## config.mk

```make
export PLATFORM = asap7
export DESIGN_NAME = mem_port_arbiter
export DESIGN_NICKNAME = d
export VERILOG_FILES = /design/src/rtl/mem_port_arbiter.sv
export SDC_FILE = /design/constraint.sdc
export NUM_CORES = 1
export LEC_CHECK = 0
export BUFFER_PORTS_ARGS = -buffer_cell BUFx2_ASAP7_75t_R
export CAP_MARGIN = 20
export CORE_UTILIZATION = 54
export CORNER = TC
export DETAILED_ROUTE_END_ITERATION = 8
export PLACE_DENSITY = 0.86
export RECOVER_POWER = 100
export SYNTH_ARGS = -nofsm -noshare
export SYNTH_HDL_FRONTEND = slang
export SYNTH_SLANG_ARGS = --single-unit
```

## constraint.sdc

```tcl
# times in ps, capacitances in fF
create_clock -name clk -period 730 [get_ports clk]
set_input_delay 73 -clock clk [delete_from_list [all_inputs] [get_ports clk]]
set_output_delay 73 -clock clk [all_outputs]
set_load 1 [all_outputs]
```

## src/rtl/mem_port_arbiter.sv

```systemverilog
// Arbitrates one single-ported memory between instruction fetch and load/store.
// Optional ARB_FAIRNESS_EN: alternate grants when both sides request together.
module mem_port_arbiter #(
  parameter int unsigned ADDR_W  = 32,
  parameter int unsigned DATA_W  = 32,
  parameter int unsigned MEM_LAT = 2
) (
  input  logic              clk,
  input  logic              rst,
  input  logic              if_req,
  input  logic [ADDR_W-1:0] if_addr,
  output logic [DATA_W-1:0] if_rdata,
  output logic              if_ready,
  input  logic              mem_read,
  input  logic              mem_write,
  input  logic [ADDR_W-1:0] mem_addr,
  input  logic [DATA_W-1:0] mem_wdata,
  output logic [DATA_W-1:0] mem_rdata,
  output logic              mem_ready,
  output logic              ram_en,
  output logic              ram_we,
  output logic [ADDR_W-1:0] ram_addr,
  output logic [DATA_W-1:0] ram_wdata,
  input  logic [DATA_W-1:0] ram_rdata,
  output logic              stall_if,
  output logic              stall_mem
);

  localparam int unsigned CNT_W = 4;

  typedef enum logic [1:0] {IDLE, BUSY_IF, BUSY_D, RESP} state_t;

  state_t            state, state_nx;
  logic [CNT_W-1:0]  cnt, cnt_nx;
  logic              ram_en_nx, ram_we_nx;
  logic [ADDR_W-1:0] ram_addr_nx;
  logic [DATA_W-1:0] ram_wdata_nx;
  logic              if_ready_nx, mem_ready_nx;
  logic [DATA_W-1:0] if_rdata_nx, mem_rdata_nx;
  logic              data_req;
  logic              grant_data;

  assign data_req = mem_read | mem_write;

`ifdef ARB_FAIRNESS_EN
  logic last_data, last_data_nx;

  // Yield to fetch once after a data grant if fetch is also waiting.
  assign grant_data = data_req && !(if_req && last_data);
`else
  assign grant_data = data_req;
`endif

  assign stall_if  = if_req && !if_ready;
  assign stall_mem = data_req && !mem_ready;

  // Next-state and next-output logic.
  always_comb begin
    state_nx     = state;
    cnt_nx       = cnt;
    ram_en_nx    = ram_en;
    ram_we_nx    = ram_we;
    ram_addr_nx  = ram_addr;
    ram_wdata_nx = ram_wdata;
    if_ready_nx  = 1'b0;
    mem_ready_nx = 1'b0;
    if_rdata_nx  = if_rdata;
    mem_rdata_nx = mem_rdata;
`ifdef ARB_FAIRNESS_EN
    last_data_nx = last_data;
`endif
    unique case (state)
      IDLE: begin
        if (grant_data) begin
          state_nx     = BUSY_D;
          cnt_nx       = CNT_W'(MEM_LAT - 1);
          ram_en_nx    = 1'b1;
          ram_we_nx    = mem_write;
          ram_addr_nx  = mem_addr;
          ram_wdata_nx = mem_wdata;
`ifdef ARB_FAIRNESS_EN
          last_data_nx = 1'b1;
`endif
        end else if (if_req) begin
          state_nx     = BUSY_IF;
          cnt_nx       = CNT_W'(MEM_LAT - 1);
          ram_en_nx    = 1'b1;
          ram_we_nx    = 1'b0;
          ram_addr_nx  = if_addr;
`ifdef ARB_FAIRNESS_EN
          last_data_nx = 1'b0;
`endif
        end
      end
      BUSY_IF, BUSY_D: begin
        if (cnt == '0) begin
          state_nx  = RESP;
          ram_en_nx = 1'b0;
          ram_we_nx = 1'b0;
          if (state == BUSY_IF) begin
            if_rdata_nx = ram_rdata;
            if_ready_nx = 1'b1;
          end else begin
            if (!ram_we) mem_rdata_nx = ram_rdata;
            mem_ready_nx = 1'b1;
          end
        end else begin
          cnt_nx = cnt - CNT_W'(1);
        end
      end
      RESP: state_nx = IDLE;
      default: state_nx = IDLE;
    endcase
  end

  // State and registered outputs.
  always_ff @(posedge clk) begin
    if (rst) begin
      state     <= IDLE;
      cnt       <= '0;
      ram_en    <= 1'b0;
      ram_we    <= 1'b0;
      ram_addr  <= '0;
      ram_wdata <= '0;
      if_ready  <= 1'b0;
      mem_ready <= 1'b0;
      if_rdata  <= '0;
      mem_rdata <= '0;
`ifdef ARB_FAIRNESS_EN
      last_data <= 1'b0;
`endif
    end else begin
      state     <= state_nx;
      cnt       <= cnt_nx;
      ram_en    <= ram_en_nx;
      ram_we    <= ram_we_nx;
      ram_addr  <= ram_addr_nx;
      ram_wdata <= ram_wdata_nx;
      if_ready  <= if_ready_nx;
      mem_ready <= mem_ready_nx;
      if_rdata  <= if_rdata_nx;
      mem_rdata <= mem_rdata_nx;
`ifdef ARB_FAIRNESS_EN
      last_data <= last_data_nx;
`endif
    end
  end

endmodule

```

# ---- After elaboration in Yosys (flattened, before gate mapping)
# Index checks and enable logic that the tools add are counted.
dict set report word_totals {
  out_inout_bits 134
  inputBits 133
  register_bits 138
  wordCells 58
}
dict set report op_classes {
  n_mux 19
  eq_ne 6
  bitwise 5
  addsub 1
  n_reduce_logical 17
}
# op count
set op_table {}
lappend op_table {{2-to-1 mux 32 bit} 2}
lappend op_table {{2-to-1 mux 4 bit} 3}
lappend op_table {{AND reduction 3 bit} 3}
lappend op_table {{case mux 4 bit (2 select lines)} 1}
lappend op_table {{2-to-1 mux 1 bit} 7}
lappend op_table {{2-to-1 mux 2 bit} 3}
lappend op_table {{case mux 2 bit (3 select lines)} 1}
lappend op_table {{AND reduction 2 bit} 3}
lappend op_table {{equality test 2 bit (second input constant)} 2}
lappend op_table {{logical NOT 4 bit} 1}
lappend op_table {{!= test 2 bit (second input constant)} 2}
lappend op_table {{NOT 1 bit} 4}
lappend op_table {{case mux 1 bit (2 select lines)} 2}
lappend op_table {{AND reduction 4 bit} 1}
lappend op_table {{nonzero test 2 bit} 2}
lappend op_table {{subtractor 4 x 1 -> 4 bit (second input constant)} 1}
lappend op_table {{!= test 3 bit (second input constant)} 1}
lappend op_table {{OR reduction 3 bit} 1}
lappend op_table {{equality test 2 x 1 -> 1 bit (second input constant)} 1}
lappend op_table {{logical AND 1 bit} 2}
lappend op_table {{logical NOT 1 bit} 2}
lappend op_table {{logical NOT 2 bit} 1}
lappend op_table {{OR reduction 2 bit} 1}
lappend op_table {{OR 1 bit} 1}

# ---- Longest topological paths before layout
# Gate-level depths: netlist (run 1).
dict set report logic_depth {
  word_depth 4
  depth_mapped 7
  depth_no_buf 4
}

# ---- Least setup slack after synthesis (run 1)
# No wires, ideal clock.
dict set report synth_timing {
  path_type {reg2reg}
  start {register cnt[0]}
  end {register if_rdata[22]}
  required_time_ps 709.9
  period_less_slack_ps 250.7
  path_buffers 2
  arrival_time_ps 230.6
  setup_slack_ps 479.3
  path_stages_with_launch 6
  setup_ps 20.1
  cell_sequence {DFFHQNx1 AND4x1 AND3x4 BUFx12f BUFx2 OA211x2}
}
dict set report synth_between {
  elab_chain_cells 2
}
# element line_no
set synth_lines {}
lappend synth_lines {{start, declared} 34} ;# logic [CNT_W-1:0] cnt, cnt_nx;
lappend synth_lines {{start signal, assigned} 134} ;# cnt <= cnt_nx;
lappend synth_lines {{logical NOT 4 bit} 96} ;# if (cnt == '0) begin
lappend synth_lines {{AND reduction 3 bit (no source line)} -}
lappend synth_lines {{end signal, assigned} 141} ;# if_rdata <= if_rdata_nx;
lappend synth_lines {{end, declared} 12} ;# output logic [DATA_W-1:0] if_rdata,
# No other way between the ends.
# A chain may end at the register's enable or synchronous reset.

# ---- Worst setup path in the final report (run 1)
dict set report layout_timing {
  start {register cnt[0]}
  end {register if_rdata[1]}
}
# Same word-level chain as after synthesis.

==> results of run 1 <==
power breakdown:
| part | internal [mW] | leakage [nW] | switching, mW |
|---|---|---|---|
| logic | 0.126 | 61.3 | 0.105 |
| registers | 0.295 | 31.0 | 0.0278 |
| clock network | 0.168 | 8.98 | 0.0835 |
logic make-up after synthesis:
kind of cell    Yosys count  share of synthesized area
compound gates          178                      0.223
flops                   138                      0.454
buf+inv                 221                      0.135
simple gates            179                      0.183
xor+xnor                  3                    0.00543
state kept, by name, summed over array words and instances (netlist names):
| name | flops |
|---|---|
| mem_rdata | 32 |
| state | 2 |
| ram_en | 1 |
| mem_ready | 1 |
| if_ready | 1 |
| ram_we | 1 |
| ram_addr | 32 |
| cnt | 4 |
| ram_wdata | 32 |
| if_rdata | 32 |
cell usage in the layout, fill, tap and decap left out, drive strengths merged:
master,synthesis,routed
XNOR2,2,2
OAI22,1,1
INV,171,172
AND2,35,35
DFFHQN,138,138
AND5,1,1
BUF,50,296
AOI21,3,3
AOI211,2,2
OR4,1,1
NAND2,130,130
AND3,4,4
NAND3,1,1
OR2,3,3
AND4,2,2
OR3,1,1
AO21,37,37
OA211,130,130
OA21,5,5
XOR2,1,1
NOR2,1,1
final cells by class:
type,instances,area [sq um]
Fill cell,801,49.6
Sequential cell,138,40.2
Multi-Input combinational cell,360,36.0
Timing Repair Buffer,269,19.6
Inverter,171,7.49
Clock buffer,27,5.85
Tap cell,94,2.74
Clock inverter,1,0.102
per-stage QoR:
stage                     setup slack (ps)  power (mW)  instance area (sq um)  cells
after global routing                   220       0.830                    112   1060
final                                  230       0.806                    112   1060
after global placement                 326       0.552                    107   1032
after CTS                              369       0.804                    113   1060
after detailed placement               324       0.554                    107   1032
after floorplan                        479       0.492                   88.6    719
layer usage:
metal | part of all wire | GRT usage | wire length (um) | vias up
M7 | 0 | 0 | 0 | -
M6 | 0 | 0 | 0 | 0
M5 | 0.066 | 0.0428 | 127 | 0
M4 | 0.16 | 0.0660 | 311 | 159
M3 | 0.43 | 0.190 | 819 | 475
M2 | 0.34 | 0.228 | 658 | 3287
M1 | - | - | - | 2745
worst max-delay path, cell delays in order, from the launching register on:
cell and delay [ps]:
DFFHQNx1_ASAP7_75t_R 77, AND4x1_ASAP7_75t_R 50, AND3x1_ASAP7_75t_R 228, OA211x2_ASAP7_75t_R 82
final timing paths:
| check | from | to | slack (ps) |
|---|---|---|---|
| worst max-delay path | cnt[0] | if_rdata[1] | 230 |
| worst min register to register | ram_en | ram_en | 67 |
| worst min-delay path | rst | ram_en | 9 |
| worst max register to register | cnt[0] | if_rdata[1] | 230 |
==> results list, run 1 <==
- Highest attainable clock frequency: 2000 MHz
- The critical path in this run is classified as flop to flop.
* # diodes: 0
- At the worst endpoint, the arrival time is 565 ps.
* Nature of the critical path endpoint: flop
- Leakage dissipation: 101 nW
* Violations in the final reports: max-capacitance violations, max-slew violations
- H-Tree Depth: 4
- Total power divided by cell area: 7190 nW/um^2
* Worst Max-Slew Pin Slew: 561 ps
- Dominant cell by count in the synthesized netlist: INVx1_ASAP7_75t_R
* Number of sinks handled by clock tree synthesis: 138
* Run status: finished, violations left
- Average wire per standard cell: 1.81 um
- The first global-routing pass estimated 2980 um of wire.
- For this design, the CTS-stage hold fixing added 0 buffers.
- Mean instance size in the synthesized netlist: 0.123 sq um
* Top cell types by occurrence after synthesis: 171 x INVx1_ASAP7_75t_R, 138 x DFFHQNx1_ASAP7_75t_R, 130 x NAND2x1_ASAP7_75t_R, 130 x OA211x2_ASAP7_75t_R, 37 x AO21x1_ASAP7_75t_R
- Counting every instance in the synthesized netlist gives 719.
- Cell area after synthesis: 88.6 sq um
- Along the worst path, the maximum fanout reaches 66.
* Setup total negative slack: 0 ps
* Minimum hold slack: 9.13 ps
- Count of unresolved DRC violations after routing: 0
- Input and output buffers added on the ports amount to 266.
- The worst setup path is launched from a flop.
- Final setup skew: 6.08 ps
- Flip-flop and latch count after synthesis: 138
- After the first detailed-routing iteration, the DRC count stood at 209.
- Count of cells along the worst hold path: 2
* DP HPWL: 1410 um
- Synth Flop Type: DFFHQNx1_ASAP7_75t_R
- TritonCTS built the clock tree.
- The later pin in the worst-skew pair is clocked with a latency of 83 ps.
- The floorplan step defined a die boundary enclosing 219 sq um.
* Ports placed on the boundary: 267
- The total area inside the core boundary comes to 162 sq um.
* Dominant cell type by area after synthesis: DFFHQNx1_ASAP7_75t_R
* Worst vdd ir: 2850 uV
- Yosys attributes the largest share of cell area to DFFHQNx1_ASAP7_75t_R 45%, OA211x2_ASAP7_75t_R 17%, NAND2x1_ASAP7_75t_R 13%, INVx1_ASAP7_75t_R 8.4%, AO21x1_ASAP7_75t_R 3.7%.
- STA puts the critical path data required time at 795 ps.
- Logic depth of the worst register-to-register path: 3
- Final core utilization: 0.693
- The pre-antenna-repair detailed-routing pass consisted of 4 iterations.
- The tool flagged a number of max-cap violations equal to 2.
* Warning count from the yosys run: 1
- The via count of the first global-routing pass was 6358.
- Using the TritonRoute via totals, the vias-per-cell ratio works out to 6.29.
- After clock tree synthesis, the clock-pin slew on the worst setup and hold paths is 14 ps.
* Overall routed net length: 1920 um
* Buffer type at the clock tree root: BUFx4_ASAP7_75t_R
- The number of gates resized after CTS was 0.
* Buffer depth of the longest clock path: 2
- Final-report max-slew violation count: 134
- Die extent in x: 14.8 um
* Signed area change from the synthesized netlist to the final layout: 26.4%
- Of the post-synthesis cell area, the dominant cell type holds 0.454.
- The netlist uses 26 different library cells.
- The final layout contains 1090 nets.
- Detailed-route via count: 6666
- Row Count: 47
- In this run the post-CTS setup repair buffer count came out at 0.
- At the end of routability-driven placement, the weighted congestion stood at 0.569.
- Async S/R FF share, synth: 0
* Total routing resource utilization after global routing: 0.106
* Final-report setup violation count: 0
- Starting density of the core: 0.548
* Congestion Overflow GR: 0
- Setup repair after global routing left no endpoint under its margin.
- Slew headroom: -0.753
* Num CTS Buffers: 17
- Post-synthesis sequential area ratio: 0.454
- Counting every net in the synthesized netlist gives 852.
* Class of the most critical hold timing path: input port to flop
* Chip Height: 14.8 um
- Entering global routing, the biggest net connects 75 pins.
- Final Critical Period: 500 ps
* Number of routed nets with antenna violations: 0
- The hold violation count in the final report was 0.
- Of the cells placed in the final design, the portion with a size suffix greater than 1 is 0.491.
- Of the available clock period, the critical path in the final layout requires 0.685.
(Power assumes the default switching activity.)
==> run 2, diff against run 1 <==
--- a/config.mk
+++ b/config.mk
@@ -5,12 +5,13 @@
 export SDC_FILE = /design/constraint.sdc
 export NUM_CORES = 1
 export LEC_CHECK = 0
+export ABC_AREA = 1
 export BUFFER_PORTS_ARGS = -buffer_cell BUFx2_ASAP7_75t_R
 export CAP_MARGIN = 20
-export CORE_UTILIZATION = 54
+export CORE_UTILIZATION = 46
 export CORNER = TC
 export DETAILED_ROUTE_END_ITERATION = 8
-export PLACE_DENSITY = 0.86
+export PLACE_DENSITY = 0.77
 export RECOVER_POWER = 100
 export SYNTH_ARGS = -nofsm -noshare
 export SYNTH_HDL_FRONTEND = slang
==> constraint.sdc (replaced) <==
# times in ps, capacitances in fF
create_clock -name clk -period 430 [get_ports clk]
set_input_delay 43 -clock clk [delete_from_list [all_inputs] [get_ports clk]]
set_output_delay 43 -clock clk [all_outputs]
set_load 1 [all_outputs]
==> results list, run 2 <==
- Setup total negative slack: 0 ps (unchanged)
- The maximum clock skew at final layout came to 4.78 ps (was 6.08 ps).
- Cell area after synthesis: 94.6 sq um (was 88.6 sq um)
* Critical Path RT: 496 ps (was 795 ps)
- Detailed-route via count: 7527 (was 6666)
- Fraction of final layout cells with drive strength greater than 1: 0.469 (was 0.491)
- Crit path buf inv count: 1 (was 0)
* Class of the most critical hold timing path: input port to flop (unchanged)
- The worst path arrival time came to 437 ps (was 565 ps).
* Starting DRT DRC Count: 86 (was 209)
* Setup repair after global routing missed its margin: no (unchanged)
* Critical-path top delay cell: NAND2x1_ASAP7_75t_R (was AND3x1_ASAP7_75t_R)
* Post-synth net total: 870 (was 852)
* Total routing resource utilization after global routing: 0.0955 (was 0.106)
- Family of cells with the greatest summed delay on the critical path: simple AND/OR/NAND/NOR gates (unchanged)
- The top cell type by total area after synthesis is DFFHQNx1_ASAP7_75t_R (unchanged).
- Chip Height: 16.3 um (was 14.8 um)
- Worst setup path class: flop to flop (unchanged)
* DP HPWL: 1470 um (was 1410 um)
- The synthesis-to-finish area growth came to 37.9% (was 26.4%).
- Slew headroom: 0.111 (was -0.753)
- Most frequent cells in the layout: 425 x BUFx2_ASAP7_75t_R, 170 x INVx1_ASAP7_75t_R, 138 x DFFHQNx1_ASAP7_75t_R (was 270 x BUFx2_ASAP7_75t_R, 170 x INVx1_ASAP7_75t_R, 138 x DFFHQNx1_ASAP7_75t_R).
* Area of the placeable core: 201 sq um (was 162 sq um)
- The average cell area after synthesis is 0.128 sq um (was 0.123 sq um).
* Count of cell types in the netlist: 24 (was 26)
- Number of buffers added for setup after CTS: 0 (unchanged)
- The initial core utilization is 0.471 (was 0.548).
* Leakage dissipation: 110 nW (was 101 nW)
- The cell count after synthesis is 737 (was 719).
- The number of core rows was 52 (was 47).
- The actual slew at the worst max-slew pin was 285 ps (was 561 ps).
- The wire length after detailed routing is 2130 um (was 1920 um).
* Crit path largest cell delay: 111 ps (was 228 ps)
- Num CTS Buffers: 17 (unchanged)
- Routability congestion estimate: 0.561 (was 0.569)
- Warning count from the yosys run: 1 (unchanged)
* Kind of start point of the critical path: flop (unchanged)
- Insertion delay of the later-clocked pin in the worst-skew pair: 81 ps (was 83 ps)
* Die extent in x: 16.3 um (was 14.8 um)
- # diodes: 0 (unchanged)
* Maximum number of pins on one net before global-route repair: 73 (was 75)
- H-Tree Depth: 4 (unchanged)
* CTS clock-pin slew for the worst setup and hold paths: 16 ps (was 14 ps)
- The type of destination of the critical path is a flop (unchanged).
- Count of unresolved DRC violations after routing: 0 (unchanged)
* Max Fanout on Critical Path: 24 (was 66)
* Top layer used by detailed routing: M5 (unchanged)
* Flip-flop and latch count after synthesis: 138 (unchanged)
- Minimum hold slack: 3.15 ps (was 9.13 ps)
- Buffer type at the clock tree root: BUFx4_ASAP7_75t_R (unchanged)
- The post-layout total power is 1.92 mW (was 0.806 mW).
- The total of buffers placed on input and output ports was 266 (unchanged).
* 1st-pass router iterations: 4 (unchanged)
* Final-report setup violation count: 0 (unchanged)
- Run status: completed (was finished, violations left).
- Number of nets in the layout: 1271 (was 1090)
* Endpoints failing hold: 0 (unchanged)
- Dominant cell by count in the synthesized netlist: INVx1_ASAP7_75t_R (unchanged)
* Routed length on M3: 940 um (was 819 um)
- The final worst-path cycle share is 0.864 (was 0.685).
- Worst vdd ir: 3970 uV (was 2850 uV)
* Total power divided by cell area: 14700 nW/um^2 (was 7190 nW/um^2)
* Post-synthesis sequential area ratio: 0.425 (was 0.454)
- Chain of cells forming the critical path: NAND2x2 > NOR2x1 > NAND2x1 > BUFx6f > OAI21x1 > AOI21x1 (was AND4x1 > AND3x1 > OA211x2)
* Ports placed on the boundary: 267 (unchanged)
* Max-Cap Viols: 0 (was 2)
* M4 wirelength from detailed routing: 303 um (was 311 um)
- Number of sinks handled by clock tree synthesis: 138 (unchanged)
- Async S/R FF share, synth: 0 (unchanged)
* Top cell types by occurrence after synthesis: 171 x INVx1_ASAP7_75t_R, 138 x DFFHQNx1_ASAP7_75t_R, 107 x AOI21x1_ASAP7_75t_R (was 171 x INVx1_ASAP7_75t_R, 138 x DFFHQNx1_ASAP7_75t_R, 130 x NAND2x1_ASAP7_75t_R, 130 x OA211x2_ASAP7_75t_R, 37 x AO21x1_ASAP7_75t_R)
- Final Critical Period: 371 ps (was 500 ps)
- Cells taking the most area after synthesis: DFFHQNx1_ASAP7_75t_R 43%, AOI21x1_ASAP7_75t_R 13%, OAI21x1_ASAP7_75t_R 8.8%, INVx1_ASAP7_75t_R 7.9%, AOI211x1_ASAP7_75t_R 5.9% (was DFFHQNx1_ASAP7_75t_R 45%, OA211x2_ASAP7_75t_R 17%, NAND2x1_ASAP7_75t_R 13%, INVx1_ASAP7_75t_R 8.4%, AO21x1_ASAP7_75t_R 3.7%).
* Number of routed nets with antenna violations: 0 (unchanged)
- Length of routed wiring on M2: 789 um (was 658 um)
- The global-route wire length before repair was 3360 um (was 2980 um).
- The fraction of synthesized cell area taken by the top area cell type came to 0.425 (was 0.454).
- Final-report max-slew violation count: 0 (was 134)
- Area of the die: 267 sq um (was 219 sq um)
- Congestion Overflow GR: 0 (unchanged)
- The maximum clock frequency is 2690 MHz (was 2000 MHz).
* Synth Flop Type: DFFHQNx1_ASAP7_75t_R (unchanged)
* Average wire per standard cell: 1.70 um (was 1.81 um)
- The most common library cell in the layout ignoring fill and taps is BUFx2_ASAP7_75t_R (unchanged).
- The vias per cell came to 6.00 (was 6.29).
- The TritonCTS clock tree is built (unchanged).
- Buffer depth of the longest clock path: 2 (unchanged)
- Number of global-route vias before repair: 7159 (was 6358)
## run 2: changes by cell type after synthesis, moves of 8 or more
cell and delta:
BUFx3_ASAP7_75t_R +9, OA21x2_ASAP7_75t_R +28, NOR2x1_ASAP7_75t_R +41, AOI21x1_ASAP7_75t_R +104
AOI211x1_ASAP7_75t_R +30, NAND2x1_ASAP7_75t_R -122, BUFx2_ASAP7_75t_R -8, OAI21x1_ASAP7_75t_R +71
OA211x2_ASAP7_75t_R -130
## run 2: logic make-up (layout without fill, tap and decap cells)
kind of cell              count (synthesis)  after routing  synth area share
AOI/OAI and AO/OA                       275            275             0.344
xor gates and xnor gates                  2              2           0.00339
buffers and inverters                   223            636             0.128
DFF                                     138            138             0.425
and+or+nand+nor                          99             99            0.0994
## run 2: worst paths after layout
kind | from | to | cells past startpoint | slack, ps
worst max-delay path | cnt[0] | mem_rdata[12] | 6 | 59
worst min register to register | if_rdata[5] | if_rdata[5] | 1 | 53
worst max register to register | cnt[0] | mem_rdata[12] | 6 | 59
worst min-delay path | ram_rdata[6] | if_rdata[6] | 4 | 3
## run 2: what timing repair did
item	in CTS	in global routing
endpoints found under the hold margin	129	37
resized for setup	0	0
hold buffers	127	28
## run 2: final cells by class
class | count | area (sq um)
fill | 979 | 70.5
multi-input combinational | 376 | 42.1
sequential | 138 | 40.2
timing repair buffer | 432 | 31.9
inverter | 173 | 7.64
clock buffer | 21 | 4.33
tap | 104 | 3.03
clock inverter | 10 | 1.17
## run 2: worst register-to-register path: cells and delay by family (launching register included)
kind,cells,stage delay [ps]
and+or+nand+nor,3,178
DFF,1,72
AOI/OAI and AO/OA,2,45
buffers and inverters,1,61
## run 2: metrics by stage
step	cells	cell area (sq um)	util	worst slack, ps
after global routing	1254	130	0.649	44.3
after floorplan	737	94.6	-	176
final	1254	130	0.649	58.6
after CTS	1226	129	0.641	104
after detailed placement	1068	114	0.567	107
after global placement	1068	114	0.567	113
## run 2: routing by layer
layer	track usage	vias to the layer above
M7	0	-
M6	0	0
M5	0.0262	0
M4	0.0615	123
M3	0.170	468
M2	0.214	3819
M1	-	3117
## run 2: power breakdown
| part | total, mW | switching, mW | internal [mW] |
|---|---|---|---|
| clock | 0.387 | 0.165 | 0.222 |
| sequential | 0.746 | 0.0953 | 0.651 |
| combinational | 0.787 | 0.430 | 0.357 |
| total | 1.92 | 0.690 | 1.23 |
==> run 3, diff against run 2 <==
--- a/config.mk
+++ b/config.mk
@@ -8,10 +8,11 @@
 export ABC_AREA = 1
 export BUFFER_PORTS_ARGS = -buffer_cell BUFx2_ASAP7_75t_R
 export CAP_MARGIN = 20
-export CORE_UTILIZATION = 46
+export CORE_ASPECT_RATIO = 0.8
+export CORE_UTILIZATION = 45
 export CORNER = TC
 export DETAILED_ROUTE_END_ITERATION = 8
-export PLACE_DENSITY = 0.77
+export PLACE_DENSITY = 0.73
 export RECOVER_POWER = 100
 export SYNTH_ARGS = -nofsm -noshare
 export SYNTH_HDL_FRONTEND = slang
==> constraint.sdc (replaced) <==
# times in ps, capacitances in fF
create_clock -name clk -period 365 [get_ports clk]
set_input_delay 36.5 -clock clk [delete_from_list [all_inputs] [get_ports clk]]
set_output_delay 36.5 -clock clk [all_outputs]
set_load 1 [all_outputs]
==> results list, run 3 (same netlist as run 2, synthesis figures left out) <==
* Max Fanout on Critical Path: 65 (was 24)
- Highest attainable clock frequency: 3060 MHz (was 2690 MHz)
- The overall overflow remaining after global route was 0 (unchanged).
- The die height was 15.0 um (was 16.3 um).
* Max-Cap Viols: 0 (unchanged)
- Overall routed net length: 2200 um (was 2130 um)
- The actual slew at the worst max-slew pin was 239 ps (was 285 ps).
- The final standard cell utilization of the core came to 0.660 (was 0.649).
- CTS clock-pin slew for the worst setup and hold paths: 17 ps (was 16 ps)
* Final-report setup violation count: 0 (unchanged)
- The peak supply drop came to 7690 uV (was 3970 uV).
- The global-route wire length before repair is 3490 um (was 3360 um).
- The buffers inserted during post-CTS setup optimization came to 0 (unchanged).
* # placed instances: 1058 (was 1068)
- The diode insertion count for antenna repair is 0 (unchanged).
* Detailed-route via count: 7702 (was 7527)
* Most frequent cells in the layout: 479 x BUFx2_ASAP7_75t_R, 170 x INVx1_ASAP7_75t_R, 138 x DFFHQNx1_ASAP7_75t_R (was 425 x BUFx2_ASAP7_75t_R, 170 x INVx1_ASAP7_75t_R, 138 x DFFHQNx1_ASAP7_75t_R)
- The clock tree root driver cell was BUFx4_ASAP7_75t_R (unchanged).
- The placement-stage cell area came to 114 sq um (about the same).
- Number of vias per cell: 5.93 (was 6.00)
- Filler Cells Inserted: 979 (unchanged)
- The switching power summed over all nets is 0.823 mW (was 0.690 mW).
- The largest net degree at the start of global routing came to 73 (unchanged).
- The kind of cell adding the most delay to the critical path was simple AND/OR/NAND/NOR gates (unchanged).
* Num CTS Buffers: 17 (unchanged)
- H-Tree Depth: 4 (unchanged)
* Final-report max-slew violation count: 0 (unchanged)
- Endpoints failing hold: 0 (unchanged)
- The count of cells resized by post-cts repair came to 0 (unchanged).
* Switching part of the total: 0.347 (was 0.359)
- The highest-delay cell along the critical path is DFFHQNx1_ASAP7_75t_R (was NAND2x1_ASAP7_75t_R).
- The DRC violations left was 0 (unchanged).
- Final setup skew: 4.97 ps (was 4.78 ps)
* Input/output buffers: 266 (unchanged)
* Final Critical Period: 327 ps (was 371 ps)
* Slew headroom: 0.254 (was 0.111)
* Total Power Consumption: 2.37 mW (was 1.92 mW)
* Fraction of final layout cells with drive strength greater than 1: 0.494 (was 0.469)
* Clk pwr share: 0.227 (was 0.201)
- Run status: completed (unchanged).
- Fraction of power consumed by sequential logic: 0.372 (was 0.389)
- Crit path buf inv count: 1 (unchanged)
- Critical Path RT: 428 ps (was 496 ps)
- TritonCTS clock tree: built (unchanged)
- Post-route cell area: 135 sq um (was 130 sq um)
* Area of the die: 273 sq um (was 267 sq um)
- The detailed placement HPWL came to 1520 um (was 1470 um).
- The final-stage net count came to 1325 (was 1271).
- The remaining number of nets flagged by the antenna check after routing was 0 (unchanged).
- Comb pwr share: 0.401 (was 0.410)
- The design internal power is 1.55 mW (was 1.23 mW).
* Chain of cells forming the critical path: NAND2x2 > NOR2x1 > NAND2x1 > BUFx6f > OAI21x1 > AOI21x1 (unchanged)
- Crit path largest cell delay: 72 ps (was 111 ps)
* Nature of the critical path endpoint: flop (unchanged)
- Die extent in x: 18.2 um (was 16.3 um)
- The detailed-router iteration count before antenna repair came to 4 (unchanged).
* Starting DRT DRC Count: 113 (was 86)
* DP Worst Slack: 55.8 ps (was 107 ps)
* Insertion delay of the later-clocked pin in the worst-skew pair: 83 ps (was 81 ps)
* Number of sinks handled by clock tree synthesis: 138 (unchanged)
- The initial core utilization came to 0.462 (was 0.471).
- The final worst-path cycle share came to 0.896 (was 0.864).
- The via count of the first global-routing pass was 7519 (was 7159).
- Total power divided by cell area: 17500 nW/um^2 (was 14700 nW/um^2)
- The path type of the worst min-delay path was input port to flop (unchanged).
* Leakage dissipation: 116 nW (was 110 nW)
* Area of the placeable core: 205 sq um (was 201 sq um)
- Setup repair after global routing missed its margin: no (unchanged)
- The number of buffers on the longest clock path was 2 (unchanged).
- The number of core rows came to 47 (was 52).
* Signed area change from the synthesized netlist to the final layout: 43.0% (was 37.9%)
- The post-route non-filler standard cell count is 1299 (was 1254).
* Average wire per standard cell: 1.69 um (was 1.70 um)
* Minimum hold slack: 4.00 ps (was 3.15 ps)
- Kind of start point of the critical path: flop (unchanged)
- The number of top-level pins is 267 (unchanged).
- The most common library cell in the layout ignoring fill and taps is BUFx2_ASAP7_75t_R (unchanged).
- The overall global routing resource usage is 0.0979 (was 0.0955).
- The final sum of negative setup slack came to 0 ps (unchanged).
- Worst EP arrival: 390 ps (was 437 ps)
- The classification of the worst setup path is flop to flop (unchanged).
* Final WS setup: 38.1 ps (was 58.6 ps)
- The count of hold buffers inserted by post-cts repair came to 197 (was 127).
* Routability congestion estimate: 0.566 (was 0.561)
## run 3: cell count changes in the layout (fill, tap and decap cells not counted)
| cell | previous run | this run |
|---|---|---|
| CKINVDCx5p33_ASAP7_75t_R | 1 | 0 |
| BUFx6f_ASAP7_75t_R | 5 | 7 |
| BUFx3_ASAP7_75t_R | 2 | 0 |
| BUFx24_ASAP7_75t_R | 1 | 4 |
| BUFx10_ASAP7_75t_R | 18 | 19 |
| BUFx2_ASAP7_75t_R | 425 | 479 |
| NAND2x2_ASAP7_75t_R | 2 | 3 |
| NAND2x1_ASAP7_75t_R | 9 | 8 |
| INVx5_ASAP7_75t_R | 5 | 2 |
| INVx6_ASAP7_75t_R | 1 | 3 |
| INVx3_ASAP7_75t_R | 5 | 4 |
## run 3: tightest hold or removal path, stage by stage
cell and delay (ps):
BUFx2_ASAP7_75t_R 15, BUFx2_ASAP7_75t_R 17, INVx1_ASAP7_75t_R 8, AOI21x1_ASAP7_75t_R 9, OA21x2_ASAP7_75t_R 16
## run 3: power by group through the flow
stage | sequential (mW) | combinational [mW] | clock [mW]
after CTS | 0.882 | 0.955 | 0.543
after global placement | 0.898 | 0.882 | 0
after detailed placement | 0.898 | 0.887 | 0
after global routing | 0.891 | 1.01 | 0.559
after floorplan | 0.877 | 0.660 | 0
final | 0.882 | 0.952 | 0.537
## run 3: final timing paths
check | slack [ps] | startpoint | to | depth (start not counted)
setup / recovery | 38 | cnt[0] | if_rdata[26] | 6
hold / removal | 4 | mem_wdata[7] | ram_wdata[7] | 5
setup reg to reg | 38 | cnt[0] | if_rdata[26] | 6
hold reg to reg | 53 | mem_rdata[8] | mem_rdata[8] | 1
## run 3: final cells by class
type,instances,area [sq um],area share
multi-input cells,376,42.2,0.312
repair buffers,486,36.1,0.267
clock buffers,25,5.72,0.0422
inverters,173,7.64,0.0565
clock inverters,7,0.700,0.00517
well taps,94,2.74,0.0203
flip-flops and latches,138,40.2,0.297
## run 3: metal layers
metal  vias up  GRT usage  routed length, um
M1        3226          -                  -
M2        3848      0.212                808
M3         462      0.176                973
M4         162     0.0536                257
M5           2     0.0440                158
M6           2          0                  0
M7           -          0                  0
